### config.mk
export PLATFORM = ihp-sg13g2
export DESIGN_NAME = bus_reader
export DESIGN_NICKNAME = d
export VERILOG_FILES = /design/src/rtl/bus_reader.sv
export SDC_FILE = /design/constraint.sdc
export NUM_CORES = 1
export LEC_CHECK = 0
export BUFFER_PORTS_ARGS = -buffer_cell sg13g2_buf_2
export CELL_PAD_IN_SITES_DETAIL_PLACEMENT = 0
export CELL_PAD_IN_SITES_GLOBAL_PLACEMENT = 2
export CORE_AREA = 22 22 162 165
export DETAILED_ROUTE_END_ITERATION = 10
export DIE_AREA = 0 0 184 187
export PLACE_DENSITY_LB_ADDON = 0.3
export SYNTH_ARGS = -nofsm -noshare
export SYNTH_HDL_FRONTEND = slang
export SYNTH_SLANG_ARGS = --single-unit
### constraint.sdc
create_clock -name clk -period 1.5 [get_ports clk]
set_clock_uncertainty 0.2 [all_clocks]
set_input_delay 0.3 -clock clk [delete_from_list [all_inputs] [get_ports clk]]
set_output_delay 0.3 -clock clk [all_outputs]
set_load 0.05 [all_outputs]
### src/rtl/bus_reader.sv
// Receive side of the tri-state counter bus: enables the driver, waits a settle
// time, captures the bus, releases it, and queues {sample, delta} in a show-ahead FIFO.
module bus_reader #(
  parameter int WIDTH  = 8,
  parameter int DEPTH  = 4,
  parameter int SETTLE = 1
) (
  input  logic                       clk,
  input  logic                       rst_n,
  input  logic                       req,
  input  logic [WIDTH-1:0]           bus,
  output logic                       oe,
  output logic                       busy,
  output logic [WIDTH-1:0]           out_data,
  output logic [WIDTH-1:0]           out_delta,
  output logic                       out_valid,
  input  logic                       out_ready,
  output logic [$clog2(DEPTH+1)-1:0] count,
  output logic                       overflow,
  input  logic                       clr_ovf
);

  localparam int AW = $clog2(DEPTH);
  localparam int CW = $clog2(DEPTH+1);
  localparam int SW = $clog2(SETTLE+1);

  // Handshake: an entry leaves the FIFO on any edge where out_valid and
  // out_ready are both high; out_valid never depends on out_ready.

  typedef enum logic [1:0] {IDLE, DRIVE, CAPTURE, RELEASE} state_t;

  state_t          state, state_nxt;
  logic [SW-1:0]   settle_cnt, settle_nxt;

  logic [WIDTH-1:0] mem_data  [DEPTH];
  logic [WIDTH-1:0] mem_delta [DEPTH];
  logic [AW-1:0]    wr_ptr, rd_ptr;
  logic [WIDTH-1:0] prev;
  logic             full, capture, push, drop, pop;

  always_ff @(posedge clk) begin
    if (!rst_n) begin
      state      <= IDLE;
      settle_cnt <= '0;
      oe         <= 1'b0;
    end else begin
      state      <= state_nxt;
      settle_cnt <= settle_nxt;
      oe         <= (state_nxt == DRIVE) || (state_nxt == CAPTURE);
    end
  end

  always_comb begin
    state_nxt  = state;
    settle_nxt = settle_cnt;
    case (state)
      IDLE: begin
        if (req) begin
          state_nxt  = DRIVE;
          settle_nxt = SW'(SETTLE - 1);
        end
      end
      DRIVE: begin
        if (settle_cnt == '0) state_nxt = CAPTURE;
        else                  settle_nxt = settle_cnt - SW'(1);
      end
      CAPTURE: state_nxt = RELEASE;
      RELEASE: state_nxt = IDLE;
      default: state_nxt = IDLE;
    endcase
  end

  assign busy = (state != IDLE);

  // Fullness is judged before any same-edge pop, so a pop never makes room
  // for the sample being captured on that edge.
  assign full      = (count == CW'(DEPTH));
  assign capture   = (state == CAPTURE);
  assign push      = capture && !full;
  assign drop      = capture && full;
  assign out_valid = (count != '0);
  assign pop       = out_valid && out_ready;
  assign out_data  = mem_data[rd_ptr];
  assign out_delta = mem_delta[rd_ptr];

  always_ff @(posedge clk) begin
    if (push) begin
      mem_data[wr_ptr]  <= bus;
      mem_delta[wr_ptr] <= bus - prev;
    end
  end

  always_ff @(posedge clk) begin
    if (!rst_n) begin
      wr_ptr   <= '0;
      rd_ptr   <= '0;
      count    <= '0;
      prev     <= '0;
      overflow <= 1'b0;
    end else begin
      if (push) begin
        wr_ptr <= wr_ptr + AW'(1);
        prev   <= bus;
      end
      if (pop) rd_ptr <= rd_ptr + AW'(1);
      count <= count + CW'(push) - CW'(pop);
      if (drop)         overflow <= 1'b1;
      else if (clr_ovf) overflow <= 1'b0;
    end
  end

endmodule
# Yosys cells after proc, flatten, opt, wreduce, memory -nomap -nowiden
# Memory sizes are Yosys's and may differ from the RTL's. A register that Yosys moved wholly into a read port is not among the register bits.
# Cells that the tools add are included.
# Widths: inputs -> output; s select.
dict set report classes {
  n_addsub 6
  n_eq_ne 7
  mux 14
  n_reduce_logical 11
}
# cell count
set op_table {}
lappend op_table {{$mux 2} 6}
lappend op_table {{$pmux 2 s4} 1}
lappend op_table {{$sub 8x8->8} 1}
lappend op_table {{$eq 2x2->1 const B} 3}
lappend op_table {{$mux 1} 6}
lappend op_table {{$reduce_bool 2->1} 3}
lappend op_table {{$add 2x1->2 const B} 2}
lappend op_table {{$eq 2x1->1 const B} 2}
lappend op_table {{$add 3x1->3} 1}
lappend op_table {{$eq 3x3->1 const B} 1}
lappend op_table {{$logic_and 1x1->1} 3}
lappend op_table {{$reduce_bool 3->1} 1}
lappend op_table {{$sub 3x1->3} 1}
lappend op_table {{$logic_not 2->1} 1}
lappend op_table {{$ne 2x2->1 const B} 1}
lappend op_table {{$pmux 1 s2} 1}
lappend op_table {{$reduce_and 2->1} 1}
lappend op_table {{$logic_not 1->1} 1}
lappend op_table {{$logic_or 1x1->1} 1}
lappend op_table {{$sub 1x1->1 const B} 1}
dict set report word_totals {
  out_inout_bits 23
  ramBits 64
  regBits 20
  wordCells 48
  in_bits 13
  mem_count 2
}
# name words word_bits rd rd_clocked_by_memory_dff write_ports line
set mem_list {}
lappend mem_list {mem_data 4 8 1 1 1 35} ;# logic [WIDTH-1:0] mem_data [DEPTH];
lappend mem_list {mem_delta 4 8 1 1 1 36} ;# logic [WIDTH-1:0] mem_delta [DEPTH];

# Depth between registers and ports, before layout
# Gate-level depths: netlist of the first run.
dict set report depth {
  word_depth 5
  mapped_depth 8
  mapped_depth_nobuf 6
}

# Worst setup path before layout of the first run
# OpenSTA, ideal clock, no wires.
dict set report synth_path {
  path_type {reg2out}
  start {register with a tool-made name}
  end {output port out_data[4]}
  t_required_ns 1.000
  n_path_buf 2
  path_stages_with_launch 4
  arrival_ns 1.072
  setup_slack_ns -0.072
  cell_sequence {dfrbpq_1 > buf_1 > buf_2 > mux4_1}
}
# element line
set synth_rtl {}
lappend synth_rtl {{end, declared} 14} ;# output logic [WIDTH-1:0] out_data,

# Final worst setup path of the first run
dict set report layout_path {
  start {register prev[1]}
  end {memory mem_delta[1][7]}
}
dict set report layout_between {
  elab_chain_cells 1
}
# element line
set layout_lines {}
lappend layout_lines {{start, declared} 38} ;# logic [WIDTH-1:0] prev;
lappend layout_lines {{start signal, assigned} 103} ;# prev <= bus;
lappend layout_lines {{$sub 8x8->8} 89} ;# mem_delta[wr_ptr] <= bus - prev;
lappend layout_lines {{end, declared} 36}
# Every way passes these cells.

==> flow_summary.json, run 1 <==
{
  "status": "finished with violations",
  "violations": "fanout limit, setup timing",
  "postSynthAreaPerCell_um2": 20.5,
  "fin_util": 0.502,
  "setup_ws_ns": -0.0428,
  "vias": 2952,
  "coreArea_um2": 19500,
  "drc_errors": 0,
  "first_iter_violations": 120,
  "synth_compound_area_frac": 0.0893,
  "finalWirelength_um": 12800,
  "start_kind": "register",
  "fin_nets": 559,
  "antenna_found_initial": 0,
  "worstSkewPairLatency_ns": 0.29,
  "hold_depth": 3,
  "final_max_slew_viol_count": 0,
  "grt_pass1_vias": 3237,
  "synth_top_cell_by_area": "dfrbpq_1",
  "period_minus_slack_ns": 1.54,
  "synth_top_cell_area_share": 0.569,
  "yosys_warnings": 1,
  "synthXorXnorAreaFrac": 0.0298,
  "start_util": 0.374,
  "grt_max_degree": 17,
  "finalNonFillerCells": 559,
  "grtUsageTotal": 0.0540,
  "setup_tns_ns": -0.207,
  "ff2ff_path_depth": 10,
  "dp_cells": 515,
  "ys_ff_latch": 85,
  "dieArea_um2": 34400,
  "endpoint_kind": "register",
  "drv_cap": 0,
  "max_slew_margin": 0.901,
  "dp_slack_ns": -0.195,
  "cts_root_buf": "buf_8",
  "grt_pass1_wl_um": 20700,
  "synth_mux_area_frac": 0.155,
  "synth_cell_types": 27,
  "fmax_mhz": 648,
  "p_total_uw": 7550,
  "worstHoldPathType": "in2reg",
  "cts_tree": "done",
  "worst_pin_slew_ns": 0.247,
  "fin_crit_sh": 1.03,
  "hpwlAfterDp_um": 9920,
  "power_density_nw_per_um2": 770,
  "drive_gt1_frac": 0.147,
  "taps": 0,
  "gp_congestion": 0.483,
  "routedWlPerCell_um": 22.8,
  "syn_inst": 356,
  "arrival_ns": 1.52,
  "die_width_um": 184,
  "cts_num_sinks": 85,
  "diodes": 0,
  "leakagePower_uw": 0.680,
  "rsz0062_at_grt": "true",
  "grt.overflow.total": 0,
  "clk_path_buf_depth": 2,
  "vdd_drop_max_mv": 17.4,
  "netlist_area_um2": 7310,
  "dr.pass1.iters": 6,
  "area_growth_pct": 34.1,
  "std_cell_rows": 37,
  "hold_viol": 0,
  "setup_viol": 11,
  "synth.area.top_cells": "dfrbpq_1 57%, mux4_1 8.3%, mux2_1 7.2%",
  "synthSimpleGateAreaFrac": 0.125,
  "path_clk_slew_ns": 0.03,
  "yosysSeqAreaShare": 0.569,
  "setup.worst_path.class": "reg2reg",
  "path_max_fanout": 4,
  "required_ns": 1.47,
  "h-tree-depth": 4,
  "drv_fanout": 1,
  "synth_comb_area_leader": "multiplexers",
  "top_level_ports": 36,
  "port_buffers": 35,
  "ant_nets": 0,
  "numCtsBuffers": 17,
  "die_h_um": 187,
  "n_fill_cell": 1095,
  "via_per_inst": 5.28
}
==> where the power goes <==
part	total (uW)	internal, uW	switching [uW]
clock network	2390	1650	741
registers	3800	3640	160
logic	1360	656	702
total	7550	5950	1600
==> cell usage after synthesis <==
| cell | instances |
|---|---|
| a21o_1 | 4 |
| a21oi_1 | 16 |
| a221oi_1 | 2 |
| a22oi_1 | 1 |
| and2_1 | 1 |
| and3_1 | 1 |
| buf_1 | 14 |
| buf_2 | 1 |
| buf_4 | 4 |
| dfrbpq_1 | 85 |
| inv_1 | 6 |
| inv_8 | 1 |
| mux2_1 | 29 |
| mux4_1 | 16 |
| nand2_1 | 60 |
| nand2b_1 | 9 |
| nand2b_2 | 1 |
| nand3_1 | 8 |
| nor2_1 | 16 |
| nor2b_1 | 10 |
| nor3_1 | 5 |
| nor4_1 | 1 |
| o21ai_1 | 46 |
| or2_1 | 3 |
| tiehi | 1 |
| xnor2_1 | 11 |
| xor2_1 | 4 |
==> per-layer routing <==
| metal | wire length (um) | track usage | up-vias |
|---|---|---|---|
| Metal5 | 0 | 0 | - |
| Metal4 | 113 | 0 | 0 |
| Metal3 | 5470 | 0.0851 | 20 |
| Metal2 | 7170 | 0.138 | 1298 |
| Metal1 | - | - | 1634 |
==> state kept, by name (all words and copies together), names as in the netlist, named ones only <==
register	count
rd_ptr	2
state	2
mem_delta	32
prev	8
count	3
mem_data	32
overflow	1
oe	1
wr_ptr	2
==> what timing repair did <==
| item | 4_1_cts | 5_1_grt |
|---|---|---|
| resized for setup | 25 | 11 |
| hold buffers | 4 | 0 |
| setup buffers | 3 | 5 |
| hold endpoints to repair | 5 | 0 |
| setup endpoints to repair | 22 | 34 |
| pin swaps | 3 | 9 |
==> path summary, 6_finish.rpt <==
check | slack [ns] | start | to
min reg2reg | 0.08 | mem_delta[0][5] | mem_delta[0][5]
max reg2reg | -0.04 | prev[1] | mem_delta[1][7]
min | 0.01 | bus[4] | prev[4]
max | -0.04 | prev[1] | mem_delta[1][7]
==> cell families (layout without fill, tap and decap cells) <==
family                    after synthesis  after routing
DFF                                    85             85
AOI/OAI and AO/OA                      69             69
xor gates and xnor gates               15             15
other                                   1             85
buffers and inverters                  26            145
muxes                                  45             45
and+or+nand+nor                       115            115
==> cells in the final DEF, fill, tap and decap left out, drive strengths merged <==
cell / count
a21o: 4
a21oi: 16
a221oi: 2
a22oi: 1
and2: 1
and3: 1
buf: 123
dfrbpq: 85
dlygate4sd3: 4
inv: 18
mux2: 29
mux4: 16
nand2: 60
nand2b: 10
nand3: 8
nor2: 16
nor2b: 10
nor3: 5
nor4: 1
o21ai: 46
or2: 3
tiehi: 85
xnor2: 11
xor2: 4
==> cell type report <==
class,instances,area (um^2),share of cell area
Clock buffer,21,778,0.0793
Clock inverter,11,59.9,0.00610
Inverter,7,50.8,0.00518
Multi-Input combinational cell,244,2940,0.299
Sequential cell,85,4170,0.425
Tie cell,85,617,0.0629
Timing Repair Buffer,106,1200,0.122
==> critical path, stage by stage, from the launching register on <==
cell and delay (ns):
dfrbpq_1 0.19, nand2b_2 0.11, a221oi_1 0.14, buf_2 0.12, buf_1 0.10, o21ai_1 0.09
buf_1 0.08, a21o_1 0.10, a22oi_1 0.07, buf_2 0.12, mux2_1 0.11
==> per-stage QoR <==
| stage | cell area (um^2) | hold slack [ns] |
|---|---|---|
| after floorplan | 7940 | 0.0622 |
| after detailed placement | 8600 | 0.0753 |
| final | 9810 | 0.0150 |
| after global placement | 8600 | 0.0708 |
| after CTS | 9660 | 0.00110 |
| after global routing | 9810 | 0.0215 |
No activity file was read; power rests on OpenSTA's default activity.
==> run 2, diff against run 1 <==
--- a/config.mk
+++ b/config.mk
@@ -11,7 +11,8 @@
 export CORE_AREA = 22 22 162 165
 export DETAILED_ROUTE_END_ITERATION = 10
 export DIE_AREA = 0 0 184 187
-export PLACE_DENSITY_LB_ADDON = 0.3
+export PLACE_DENSITY_LB_ADDON = 0.1
+export SLEW_MARGIN = 10
 export SYNTH_ARGS = -nofsm -noshare
 export SYNTH_HDL_FRONTEND = slang
 export SYNTH_SLANG_ARGS = --single-unit
==> constraint.sdc (replaced) <==
create_clock -name clk -period 1.5 [get_ports clk]
set_clock_uncertainty 0.2 [all_clocks]
set_input_delay 0.225 -clock clk [delete_from_list [all_inputs] [get_ports clk]]
set_output_delay 0.225 -clock clk [all_outputs]
set_load 0.05 [all_outputs]
==> run 2 against run 1 <==
Effect of this change:
- the run ends with fanout limit unresolved
- sequential cell count did not move
- first-iteration DRC count fell by 12%
- global-route usage rose by 0.081 points
- critical path type unchanged
- via count fell by 0.37%
- highest routed layer unchanged
- register-to-register slack improved by 0.06 ns
- cell count fell by 1.1%
==> flow_summary.json, run 2 (same netlist as run 1, synthesis figures left out) <==
{
  "status": "finished with violations",
  "violations": "fanout limit",
  "drv_cap": 0,
  "required_ns": 1.47,
  "diodes": 0,
  "vdd_drop_max_mv": 9.67,
  "setup.worst_path.class": "reg2reg",
  "top_level_ports": 36,
  "rsz0062_at_grt": "true",
  "grt_pass1_vias": 3131,
  "cp_slowest_stage_delay_ns": 0.18,
  "drv_fanout": 1,
  "reg_top3": "mem_data: 32 flops, mem_delta: 32 flops, prev: 8 flops",
  "finalNonFillerCells": 553,
  "final_max_slew_viol_count": 0,
  "worstHoldPathType": "in2reg",
  "h-tree-depth": 4,
  "internal_power_uw": 5890,
  "power_density_nw_per_um2": 776,
  "startpoint": "prev[0]",
  "grtUsageTotal": 0.0549,
  "drc_errors": 0,
  "start_util": 0.374,
  "sw_frac_of_total": 0.217,
  "dr.pass1.iters": 4,
  "grt_max_degree": 17,
  "grt.overflow.total": 0,
  "std_cell_rows": 37,
  "max_slew_margin": 0.894,
  "dp_cells": 511,
  "coreArea_um2": 19500,
  "start_kind": "register",
  "endpoint": "mem_delta[1][6]",
  "die_width_um": 184,
  "drive_gt1_frac": 0.152,
  "hold_start": "out_ready",
  "area_growth_pct": 32.5,
  "die_h_um": 187,
  "numCtsBuffers": 17,
  "antenna_found_initial": 0,
  "routedWlPerCell_um": 24.0,
  "cts_root_buf": "buf_8",
  "taps": 0,
  "hold_viol": 0,
  "finalWirelength_um": 13300,
  "leakagePower_uw": 0.678,
  "path_clk_slew_ns": 0.03,
  "p_switching_uw": 1630,
  "reg2reg_slack_ns": 0.02,
  "combPwrFrac": 0.171,
  "arrival_ns": 1.45,
  "period_minus_slack_ns": 1.48,
  "hpwlAfterDp_um": 10100,
  "gp_congestion": 0.489,
  "r2r-end": "mem_delta[1][6]",
  "hold_depth": 4,
  "worstSkewPairLatency_ns": 0.29,
  "setup_viol": 0,
  "reg2reg_from": "prev[0]",
  "slowest_stage": "dfrbpq_2",
  "port_buffers": 35,
  "fin_util": 0.496,
  "fin_nets": 553,
  "ant_nets": 0,
  "final_cell_mix": "85 x tiehi, 79 x dfrbpq_1, 60 x nand2_1",
  "first_iter_violations": 106,
  "fmax_mhz": 675,
  "ff2ff_path_depth": 9,
  "p_clk_frac": 0.322,
  "cts_num_sinks": 85,
  "final_common_cell": "tiehi",
  "via_per_inst": 5.32,
  "cts_tree": "done",
  "crit_chain": "nor2b_2, a221oi_1, buf_2, o21ai_1, buf_1, nand3_1, a221oi_1, buf_2, o21ai_1",
  "vias": 2941,
  "p_seq_frac": 0.507,
  "worst_pin_slew_ns": 0.267,
  "path_max_fanout": 4,
  "clk_path_buf_depth": 2,
  "dieArea_um2": 34400,
  "endpoint_kind": "register",
  "fin_crit_sh": 0.988,
  "grt_pass1_wl_um": 20900
}
-- run 2: changes by cell type in the layout (fill, tap and decap cells not counted), sizes merged --
cell / before / now
buf: 123 / 115
dlygate4sd3: 4 / 6
-- run 2: cell type report --
class / count / area (um^2)
fillers: 1128 / 9840
flip-flops and latches: 85 / 4170
repair buffers: 100 / 1080
clock inverters: 11 / 59.9
tie cells: 85 / 617
clock buffers: 21 / 778
multi-input cells: 244 / 2940
inverters: 7 / 50.8
-- run 2: worst min path at each step --
stage	to	slack, ns
after floorplan	mem_data[1][2]	0.06
after global placement	mem_data[3][2]	0.07
after detailed placement	mem_delta[2][6]	0.08
after CTS	rd_ptr[1]	0.02
after global routing	prev[2]	0.04
final	rd_ptr[1]	0.03
-- run 2: stage by stage --
| stage | hold WS, ns | power (uW) | setup slack [ns] | area, um^2 | TNS (ns) |
|---|---|---|---|---|---|
| finish | 0.0327 | 7520 | 0.0184 | 9690 | 0 |
| global route | 0.0420 | 7820 | -0.0932 | 9690 | -1.21 |
| CTS | 0.0192 | 7520 | 0.000771 | 9570 | 0 |
| detailed placement | 0.0770 | 5020 | -0.103 | 8550 | -1.06 |
| global placement | 0.0710 | 5000 | -0.0667 | 8550 | -0.612 |
| floorplan | 0.0622 | 4650 | 0.00251 | 7930 | 0 |
-- run 2: power groups by stage --
stage / Clock, uW / Sequential [uW] / Combinational [uW]
finish: 2420 / 3810 / 1290
global route: 2570 / 3850 / 1400
CTS: 2480 / 3820 / 1230
detailed placement: 0 / 3840 / 1180
global placement: 0 / 3830 / 1170
floorplan: 0 / 3780 / 870
-- run 2: critical path: cells and delay by family (launching register included) --
kind / cells / cell delay, ns
flip-flops: 1 / 0.18
AND/OR/NAND/NOR: 2 / 0.19
AO/OA/AOI/OAI: 4 / 0.43
buffers and inverters: 3 / 0.36
-- run 2: routing by layer --
| metal | vias to the layer above | routed length, um | GRT usage |
|---|---|---|---|
| Metal1 | 1620 | - | - |
| Metal5 | - | 0 | 0 |
| Metal4 | 0 | 32 | 0 |
| Metal2 | 1313 | 7320 | 0.136 |
| Metal3 | 8 | 5950 | 0.0892 |
-- run 2: repair_timing --
action                                  4_1_cts  5_1_grt
hold buffers                                  6        0
hold endpoints to repair                     11        0
resized for setup                            13       19
pin swaps                                     3       12
endpoints found under the setup margin       20       37
setup buffers                                 1        3
